==> config.mk <==
export PLATFORM = ihp-sg13g2
export DESIGN_NAME = uart_tx_scheduler
export DESIGN_NICKNAME = d
export VERILOG_FILES = /design/src/rtl/uart_tx_scheduler_pkg.sv /design/src/rtl/baud_tick_counter.sv /design/src/rtl/uart_tx_scheduler.sv
export SDC_FILE = /design/constraint.sdc
export NUM_CORES = 1
export LEC_CHECK = 0
export ABC_AREA = 1
export BUFFER_PORTS_ARGS = -buffer_cell sg13g2_buf_1
export CAP_MARGIN = 0
export CORE_MARGIN = 20
export CORE_UTILIZATION = 41
export CTS_CLUSTER_DIAMETER = 150
export DETAILED_ROUTE_END_ITERATION = 8
export PLACE_DENSITY = 0.73
export SKIP_LAST_GASP = 1
export SLEW_MARGIN = 0
export SYNTH_ARGS = -nofsm -noshare
export SYNTH_HDL_FRONTEND = slang
export SYNTH_SLANG_ARGS = --single-unit
==> constraint.sdc <==
create_clock -name clk -period 1.9 [get_ports clk]
set_input_delay 0.095 -clock clk [delete_from_list [all_inputs] [get_ports clk]]
set_output_delay 0.095 -clock clk [all_outputs]
set_load 0.005 [all_outputs]
==> src/rtl/uart_tx_scheduler_pkg.sv <==
// uart_tx_scheduler_pkg: shared state encoding and frame constants for the
// two-requester UART transmit scheduler.
package uart_tx_scheduler_pkg;

    typedef enum logic [1:0] {
        IDLE,
        START,
        DATA,
        STOP
    } state_e;

    localparam int FRAME_BITS           = 10;
    localparam int DATA_BITS            = 8;
    localparam int DEFAULT_CLKS_PER_BIT = 521;

    function automatic int cnt_width(input int clks);
        return (clks < 2) ? 1 : $clog2(clks);
    endfunction

endpackage

==> src/rtl/baud_tick_counter.sv <==
// baud_tick_counter: counts clocks within one serial bit and flags the last
// clock of the bit; reloads to 0 at every bit boundary.
module baud_tick_counter #(
    parameter int CLKS_PER_BIT = 521,
    parameter int W            = 10
) (
    input  logic         clk,
    input  logic         rst_n,
    input  logic         en,
    input  logic         clr,
    output logic         tick,
    output logic [W-1:0] cnt
);

    logic [W-1:0] cnt_q, cnt_d;

    assign tick = en && (cnt_q == W'(CLKS_PER_BIT - 1));
    assign cnt  = cnt_q;

    always_comb
        cnt_d = clr ? '0 : !en ? cnt_q : tick ? '0 : cnt_q + W'(1);

    always_ff @(posedge clk or negedge rst_n)
        if (!rst_n) cnt_q <= '0;
        else        cnt_q <= cnt_d;

endmodule

==> src/rtl/uart_tx_scheduler.sv <==
// uart_tx_scheduler: round-robin arbiter between two byte requesters feeding
// a single 8N1 UART transmitter with registered tx and status outputs.
module uart_tx_scheduler
    import uart_tx_scheduler_pkg::*;
#(
    parameter int CLKS_PER_BIT = DEFAULT_CLKS_PER_BIT
) (
    input  logic       clk,
    input  logic       rst_n,
    input  logic       req0_valid,
    input  logic [7:0] req0_data,
    output logic       req0_ready,
    input  logic       req1_valid,
    input  logic [7:0] req1_data,
    output logic       req1_ready,
    output logic       tx,
    output logic       busy,
    output logic       grant_id,
    output logic       frame_done
);

    localparam int           W   = cnt_width(CLKS_PER_BIT);
    localparam logic [W-1:0] PRE = W'(CLKS_PER_BIT - 2);

    state_e       state_q, state_d;
    logic [7:0]   data_q, data_d;
    logic [2:0]   bit_q, bit_d;
    logic         tx_q, tx_d;
    logic         busy_q, busy_d;
    logic         grant_q, grant_d;
    logic         prio_q, prio_d;
    logic         done_q, done_d;
    logic         tick, idle, win1, acc;
    logic [W-1:0] cnt;

    baud_tick_counter #(
        .CLKS_PER_BIT(CLKS_PER_BIT),
        .W           (W)
    ) u_baud (
        .clk  (clk),
        .rst_n(rst_n),
        .en   (!idle),
        .clr  (idle),
        .tick (tick),
        .cnt  (cnt)
    );

    // prio_q set means requester 1 wins a tie
    assign idle       = (state_q == IDLE);
    assign win1       = req1_valid && (!req0_valid || prio_q);
    assign req1_ready = idle && win1;
    assign req0_ready = idle && req0_valid && !win1;
    assign acc        = req0_ready || req1_ready;

    always_comb begin
        state_d = state_q;
        data_d  = data_q;
        bit_d   = bit_q;
        tx_d    = tx_q;
        busy_d  = busy_q;
        grant_d = grant_q;
        prio_d  = prio_q;
        done_d  = 1'b0;
        unique case (state_q)
            IDLE: if (acc) begin
                state_d = START;
                data_d  = win1 ? req1_data : req0_data;
                grant_d = win1;
                prio_d  = !win1;
                tx_d    = 1'b0;
                busy_d  = 1'b1;
            end
            START: if (tick) begin
                state_d = DATA;
                bit_d   = 3'd0;
                tx_d    = data_q[0];
            end
            DATA: if (tick) begin
                state_d = (bit_q == 3'(DATA_BITS - 1)) ? STOP : DATA;
                bit_d   = bit_q + 3'd1;
                tx_d    = (bit_q == 3'(DATA_BITS - 1)) ? 1'b1 : data_q[bit_q + 3'd1];
            end
            STOP: begin
                // registered pulse lands on the final stop-bit clock
                done_d = (cnt == PRE);
                if (tick) begin
                    state_d = IDLE;
                    busy_d  = 1'b0;
                end
            end
            default: state_d = IDLE;
        endcase
    end

    always_ff @(posedge clk or negedge rst_n)
        if (!rst_n) begin
            state_q <= IDLE;
            data_q  <= 8'h00;
            bit_q   <= 3'd0;
            tx_q    <= 1'b1;
            busy_q  <= 1'b0;
            grant_q <= 1'b0;
            prio_q  <= 1'b0;
            done_q  <= 1'b0;
        end else begin
            state_q <= state_d;
            data_q  <= data_d;
            bit_q   <= bit_d;
            tx_q    <= tx_d;
            busy_q  <= busy_d;
            grant_q <= grant_d;
            prio_q  <= prio_d;
            done_q  <= done_d;
        end

    assign tx         = tx_q;
    assign busy       = busy_q;
    assign grant_id   = grant_q;
    assign frame_done = done_q;

endmodule

* After elaboration in Yosys (flattened, before gate mapping)
Index checks and enable logic that the tools add are counted. W data, S select, Z words.
Cells by class: reductions and logical operators 19, add/subtract/negate cells 2, order comparisons 1, eq/ne operators 10, mux-type cells 23
Operator list (number):
- $eq A10 B10 Y1 const B | 2
- $mux W10 | 2
- $add A10 B1 Y10 const B | 1
- $mux W1 | 9
- $mux W2 | 4
- $mux W8 | 1
- $ne A2 B1 Y1 const B | 4
- $pmux W2 S4 | 1
- $reduce_and A4 Y1 | 2
- $mux W3 | 2
- $pmux W3 S2 | 1
- $reduce_and A3 Y1 | 2
- $logic_and A1 B1 Y1 | 5
- $eq A2 B2 Y1 const B | 2
- $lt A3 B4 Y1 const B | 1
- $reduce_bool A2 Y1 | 2
- $add A3 B1 Y3 const B | 1
- $bmux W1 S3 | 1
- $eq A3 B3 Y1 const B | 1
- $logic_not A1 Y1 | 3
- $pmux W1 S3 | 1
- $reduce_bool A3 Y1 | 1
- $eq A2 B1 Y1 const B | 1
- $logic_not A2 Y1 | 1
- other kinds (3) | 4
Storage, ports and cells: bits in registers 28, logic and storage cells 64, input port bits 20

* Logic depth before layout (Yosys ltp)
Gate-level depths: netlist of the first run.
depth after elaboration 8, mapped depth 10, depth with buffers taken out 10

* By module
A second synthesis of the first run with hierarchy kept.
Second synthesis, totals: cells, all modules 197, area, all modules 2805.1 um^2
By module, submodules not included:
- uart_tx_scheduler | area each 1790.8 um^2, cells each 124, times used 1
- baud_tick_counter | area each 1014.2 um^2, cells each 73, times used 1

* Least setup slack after synthesis of the first run
OpenSTA, ideal clock, no wires.
path kind register to register, start reg state_q[1], end reg tx_q, in the netlist tx, library setup time 120 ps, path buffers 0, path slack 903 ps, required time 1780 ps, cell stages (with the launch flop) 9, arrival time 876 ps, path through dfrbpq_1 > nor2_2 > nand2_2 > nor2_2 > nor2_2 > nand2_2 > nand2_2 > o21ai_1 > nand2_1
On the way: word-level cells in the longest chain between the ends 6
Ends and longest elaborated chain:
- start: declaration | line uart_tx_scheduler.sv:25 | state_e state_q, state_d;
- start signal: assignment | line uart_tx_scheduler.sv:106 | state_q <= state_d;
- $logic_not A2 Y1 | line uart_tx_scheduler.sv:49 | assign idle = (state_q == IDLE);
- $logic_and A1 B1 Y1 (2 in series) | line uart_tx_scheduler.sv:52 | assign req0_ready = idle && req0_valid && !win1;
- via req0_ready | line uart_tx_scheduler.sv:12 | output logic req0_ready,
- $logic_or A1 B1 Y1 | line uart_tx_scheduler.sv:53 | assign acc = req0_ready || req1_ready;
- $ne A2 B1 Y1 (no source line)
- $reduce_and A4 Y1 (no source line)
- end signal: assignment | line uart_tx_scheduler.sv:109 | tx_q <= tx_d;
- end: declaration | line uart_tx_scheduler.sv:28 | logic tx_q, tx_d;
The timed path passes the listed nets, and every way through them passes these cells. A chain may end at the register's enable or synchronous reset.

* Worst setup path after layout of the first run
start reg prio_q, end reg data_q[1]
On the way: word-level cells in the longest chain between the ends 6
Ends and longest elaborated chain:
- start: declaration | line uart_tx_scheduler.sv:31 | logic prio_q, prio_d;
- start signal: assignment | line uart_tx_scheduler.sv:112 | prio_q <= prio_d;
- $logic_or A1 B1 Y1 (*) | line uart_tx_scheduler.sv:50 | assign win1 = req1_valid && (!req0_valid || prio_q);
- $logic_and A1 B1 Y1 (*) | line uart_tx_scheduler.sv:50
- $logic_not A1 Y1 | line uart_tx_scheduler.sv:52
- $logic_and A1 B1 Y1 | line uart_tx_scheduler.sv:52
- $logic_or A1 B1 Y1 | line uart_tx_scheduler.sv:53
- $reduce_and A2 Y1 (no source line)
- end signal: assignment | line uart_tx_scheduler.sv:107 | data_q <= data_d;
- end: declaration | line uart_tx_scheduler.sv:26 | logic [7:0] data_q, data_d;
Mark *: on every way between the ends. The rest lies on a longest branch, timed or not.

==> results.ini, run 1 <==
[grt]
grt_use_metal3 = 0.0708
globalRoutemetal4Util = 0
grt_busiest_layer = Metal2
grt.total_usage = 0.0419
use_metal2 = 0.100
grt_pass1_wl_mm = 6.74
antenna_found_initial = 0
grt_max_degree = 9
first_global_vias = 1236
grt_overflow = 0

[yosys]
synth_area_um2 = 2610
yosysTopAreaCell = dfrbpq_1
ys_types = 20
synth_xor_area_frac = 0.00555
seq_area_frac_synth = 0.525
synth.area.mux_share = 0
ys_seq_elements = 28
syn_avg_cell_area_um2 = 14.6
postSynthCellCount = 179
synthSimpleGateAreaFrac = 0.291
yosysTopAreaCellShare = 0.525
synth-compound-area-share = 0.112
synth_comb_area_leader = simple AND/OR/NAND/NOR gates
synthTopCellsByArea = dfrbpq_1 52%, o21ai_1 7.6%, nand2_1 6.9%
synth_nets = 199
yosysWarnings = 1

[sta]
setup_viol = 0
finalSetupTns_ns = 0
clock.fmax_mhz = 829
finClkSkew_ns = 0.00305
period_share = 0.635
hold_viol = 0
drv_fanout = 0
relSlewSlack = 0.894
slew_violations = 0
tightest_slew_ns = 0.266
rsz0062_at_grt = false
min_period_ns = 1.21

[setup_path]
cpPeakStageDelay_ns = 0.22
crit_slowest_cell = a21oi_1
critPathTopFamily = simple AND/OR/NAND/NOR gates
crit_buf_inv = 2
start_kind = flip-flop
critPathMaxFanout = 8
path_common_cell = nor2_2
crit_required_ns = 1.97
path_cells = inv_2 -> a21oi_1 -> nor2_2 -> nor2_2 -> buf_1 -> nand2_1 -> o21ai_1
cp.arrival_ns = 1.27
crit_path_end_kind = flip-flop
r2r_slack_ns = 0.69
critPathKind = flip-flop to flip-flop

[route]
drt-wirelength-per-cell_um = 18.5
first_pass_iters = 4
post_drt_via_cell_ratio = 5.47
drt_iter0_drc = 51
drt-total-wl_mm = 3.94
drc = 0
ant_nets = 0
num_vias = 1165

[floorplan]
start_util = 0.434
dieArea_um2 = 14400
io-pin-count = 26
die_h_um = 120
core_area_um2 = 6020
die_w_um = 120
fp-row-count = 20
num_tap_cells = 0

[cts]
cts_setup_buffers = 0
htree_levels = 2
worstSkewPairLatency_ns = 0.19
hold_buffers = 0
cts_tree = done
numCtsBuffers = 5
ctsResizeCount = 0
cts.root.buffer_cell = buf_4
cts_sinks = 28
clk_pin_slew_ns = 0.05
cts_buffer_depth = 2

[flow_run]
drv_cap = 0

[finish]
drive_above_1_share = 0.0751
fin_nets = 235
num_antenna_cells = 0
final_util = 0.480
syn_to_final_growth_pct = 10.5

[placed_design]
io_buffers = 25
place_hpwl_mm = 3.19
gp_congestion = 0.537

[pwr]
total_leakage_power_nw = 203
power.density_nw_per_um2 = 349
ir_worst_vdd_mv = 3.15

[min_path]
hp-class = input port to flip-flop

[status]
status = completed

[final timing paths]
kind,endpoint,from,cells after the start
max,data_q[1],prio_q,7
min,data_q[7],req1_data[7],3
max reg2reg,data_q[1],prio_q,7
min reg2reg,data_q[5],data_q[5],2
max in group asynchronous,data_q[7],rst_n,3
min in group asynchronous,u_baud.cnt[4],rst_n,1
[cells by family (layout without fill, tap and decap cells)]
group                  Yosys count  after routing
AND/OR/NAND/NOR                 89             89
XOR/XNOR                         1              1
buffers and inverters           30             64
flip-flops                      28             28
AO/OA/AOI/OAI                   31             31
[sequential cells by signal (all words and copies together), names as in the netlist]
register    cells
u_baud.cnt     10
data_q          8
bit_q           3
state_q         2
busy            1
frame_done      1
grant_id        1
prio_q          1
tx              1
[placed cells by master (no fill, tap or decap)]
cell type  netlist  routed
nand2b_1        10      10
buf_1            1      31
nor4_1           1       1
buf_4            1       5
nand2_1         25      25
dfrbpq_1        28      28
nor3_2           2       2
inv_1           27      27
nor2b_1          2       2
nand2_2          4       4
inv_2            1       1
a21oi_1          5       5
o21ai_1         22      22
a22oi_1          2       2
nor3_1          14      14
a21o_1           2       2
nor2_1          18      18
nand3_1          9       9
nor2_2           4       4
xnor2_1          1       1
[area by class of cell]
cell class                 count  area [µm²]
fill                         380        3130
sequential                    28        1370
multi-input combinational    121        1070
timing repair buffer          31         225
inverter                      28         154
clock buffer                   5        72.6
[synth_stat cells]
cell type,count
nor4_1,1
nand2b_1,10
xnor2_1,1
nor3_1,14
nor2_2,4
a21oi_1,5
nor3_2,2
a21o_1,2
dfrbpq_1,28
o21ai_1,22
nor2b_1,2
a22oi_1,2
nand2_1,25
nand3_1,9
inv_1,27
nor2_1,18
nand2_2,4
buf_1,1
buf_4,1
inv_2,1
[power by group]
| group | internal, mW | total [mW] | switching [mW] |
|---|---|---|---|
| clock network | 0.0973 | 0.211 | 0.114 |
| logic | 0.0110 | 0.0263 | 0.0152 |
| registers | 0.770 | 0.770 | 0 |
| total | 0.879 | 1.01 | 0.129 |
[per-stage QoR]
stage                     setup slack [ns]  hold WS (ns)  power [mW]  cells  area, µm²
after floorplan                      0.903         0.192       0.790    179       2610
after global placement               0.774         0.279       0.807    208       2820
after detailed placement             0.733         0.284       0.807    208       2820
after CTS                            0.701         0.113        1.02    213       2890
after global routing                 0.570         0.120        1.04    213       2890
final                                0.693         0.113        1.01    213       2890
[tightest hold or removal path, cell delays in order]
cell     delay, ns
buf_1         0.05
a22oi_1       0.06
o21ai_1       0.04
[per-layer routing]
metal / share of wire / routed length, µm
Metal2: 0.51 / 2010
Metal3: 0.49 / 1920
Metal4: 0.00076 / 3
Metal5: 0 / 0
(Power assumes the default switching activity.)
==> inputs of run 2 (changes only) <==
- clock period: 1.9 -> 1.2 ns (I/O delays scaled with it)
==> run 2 against run 1 <==
  * Non-clock buffer count rose by 10
  * Clock power rose by 57%
  * Global-route usage fell by 0.058 points
  * Critical path type unchanged
  * Largest power group unchanged
==> results.ini, run 2 (synthesized netlist as in run 1, its figures left out) <==
[cts]
worstSkewPairLatency_ns = 0.19  ; about the same
cts.root.buffer_cell = buf_4
numCtsBuffers = 5  ; unchanged
cts_sinks = 28  ; unchanged
clk_pin_slew_ns = 0.05  ; about the same
cts_buffer_depth = 2  ; unchanged
htree_levels = 2  ; unchanged
cts_tree = done
hold_buffers = 0  ; unchanged

[pwr]
power.density_nw_per_um2 = 538  ; +54%
p_seq_frac = 0.765  ; about the same
internal_power_mw = 1.39  ; +59%
ir_worst_vdd_mv = 4.49  ; +43%
combPwrFrac = 0.027  ; about the same
total_leakage_power_nw = 200  ; -1.6%
p_switching_mw = 0.202  ; +56%
switching_share = 0.127  ; -0.00165
power_frac_clock = 0.208  ; -0.002

[sta]
finalSetupTns_ns = 0  ; unchanged
slew_violations = 0  ; unchanged
relSlewSlack = 0.912  ; +0.0181
tightest_slew_ns = 0.221  ; -0.0454 ns
rsz0062_at_grt = false
min_period_ns = 1.07  ; -0.134 ns
drv_fanout = 0  ; unchanged
finClkSkew_ns = 0.00406  ; +0.00102 ns
period_share = 0.894  ; +0.259
setup_viol = 0  ; unchanged
clock.fmax_mhz = 932  ; +12%
layout_setup_ws_ns = 0.127  ; -0.566 ns
timing.hold.ws_ns = 0.0700  ; -0.0434 ns
hold_viol = 0  ; unchanged

[setup_path]
crit_required_ns = 1.26  ; -0.71 ns
critPathMaxFanout = 8  ; unchanged
crit_path_end_kind = flip-flop
worstSetupStartpoint = state_q[1]
cpPeakStageDelay_ns = 0.25  ; +0.03 ns
timing.rr.start = state_q[1]
start_kind = flip-flop
crit_slowest_cell = dfrbpq_1
path_cells = nor2_2 -> nand2_1 -> inv_1 -> nor2_2 -> buf_1 -> nand2_1 -> o21ai_1
critPathTopFamily = simple AND/OR/NAND/NOR gates
cp.arrival_ns = 1.14  ; -0.13 ns
critPathKind = flip-flop to flip-flop
crit_buf_inv = 2  ; unchanged

[floorplan]
start_util = 0.434  ; unchanged
die_h_um = 120  ; unchanged
core_area_um2 = 6020  ; unchanged
num_tap_cells = 0  ; unchanged
die_w_um = 120  ; unchanged
dieArea_um2 = 14400  ; unchanged
io-pin-count = 26  ; unchanged
fp-row-count = 20  ; unchanged

[grt]
grt_overflow = 0  ; unchanged
grt.total_usage = 0.0413  ; -0.000579
first_global_vias = 1188  ; -3.9%
grt_max_degree = 9  ; unchanged
antenna_found_initial = 0  ; unchanged
grt_pass1_wl_mm = 6.59  ; -2.2%

[route]
drt-total-wl_mm = 4.07  ; +3.4%
ant_nets = 0  ; unchanged
post_drt_via_cell_ratio = 5.32  ; -2.7%
first_pass_iters = 4  ; unchanged
drt_iter0_drc = 64  ; +25%
highest_layer = Metal4
metal2_length_mm = 2.05  ; +2.0%
dr_wl_metal3_mm = 1.95  ; +1.4%
drt-wirelength-per-cell_um = 18.3  ; -1.2%
wl_metal4_um = 70  ; +2200%
drc = 0  ; unchanged
num_vias = 1187  ; +1.9%

[finish]
final_util = 0.492  ; +0.0124
fill_cells = 365  ; -3.9%
syn_to_final_growth_pct = 13.4
mostFrequentLayoutCell = buf_1
largest_reg_flops = 10  ; unchanged
drive_above_1_share = 0.0762  ; +0.00112
fin_nets = 245  ; +4.3%
fin_area_um2 = 2960  ; +2.6%
num_antenna_cells = 0  ; unchanged
final_cell_mix = 41 x buf_1, 27 x inv_1, 27 x dfrbpq_1

[placed_design]
post_dp_cell_area_um2 = 2840  ; +0.77%
io_buffers = 25  ; unchanged
post-place-ws_ns = 0.126  ; -0.607 ns
place_hpwl_mm = 3.31  ; +3.5%
gp_congestion = 0.533  ; -0.86%

[status]
status = completed

[min_path]
hp-start = req1_data[6]
hp-class = input port to flip-flop

[flow_run]
drv_cap = 0  ; unchanged

## run 2: cell types whose count changed in the layout (fill, tap and decap cells not counted)
cell | before | now
buf_1 | 31 | 41
dfrbpq_1 | 28 | 27
dfrbpq_2 | 0 | 1
## run 2: metrics by stage
step | cells | total power, mW
floorplan | 179 | 1.25
global placement | 211 | 1.28
detailed placement | 211 | 1.28
CTS | 216 | 1.60
global route | 223 | 1.64
finish | 223 | 1.60
## run 2: final cells by class
cell class	instances	area, µm²	share of cell area
Sequential cell	28	1370	0.463
Multi-Input combinational cell	121	1070	0.360
Timing Repair Buffer	41	298	0.100
Inverter	28	154	0.0520
Clock buffer	5	72.6	0.0245
## run 2: layer usage
layer,global-route usage,vias to the layer above
Metal5,0,-
Metal3,0.0706,17
Metal4,0,0
Metal1,-,688
Metal2,0.0978,482
## run 2: final timing paths
check	to	slack (ns)	depth (start not counted)
max in group asynchronous	state_q[0]	0.76	2
min reg2reg	u_baud.cnt[0]	0.28	1
min in group asynchronous	u_baud.cnt[0]	0.15	1
min	data_q[6]	0.07	3
max reg2reg	data_q[4]	0.13	7
max	data_q[4]	0.13	7
## run 2: power groups by stage
stage | logic, mW | registers [mW] | clock network, mW
2_1_floorplan | 0.0132 | 1.24 | 0
3_3_place_gp | 0.0433 | 1.24 | 0
3_5_place_dp | 0.0434 | 1.24 | 0
4_1_cts | 0.0436 | 1.22 | 0.342
5_1_grt | 0.0476 | 1.22 | 0.371
6_report | 0.0426 | 1.22 | 0.332
## run 2: repair_timing
item / CTS / global route
setup endpoints to repair: 0 / 2
setup buffers: 0 / 7
resized for setup: 0 / 1
endpoints found under the hold margin: 0 / 0
## run 2: tightest hold or removal path: stages
cell	delay (ns)
buf_1	0.05
a22oi_1	0.06
o21ai_1	0.04
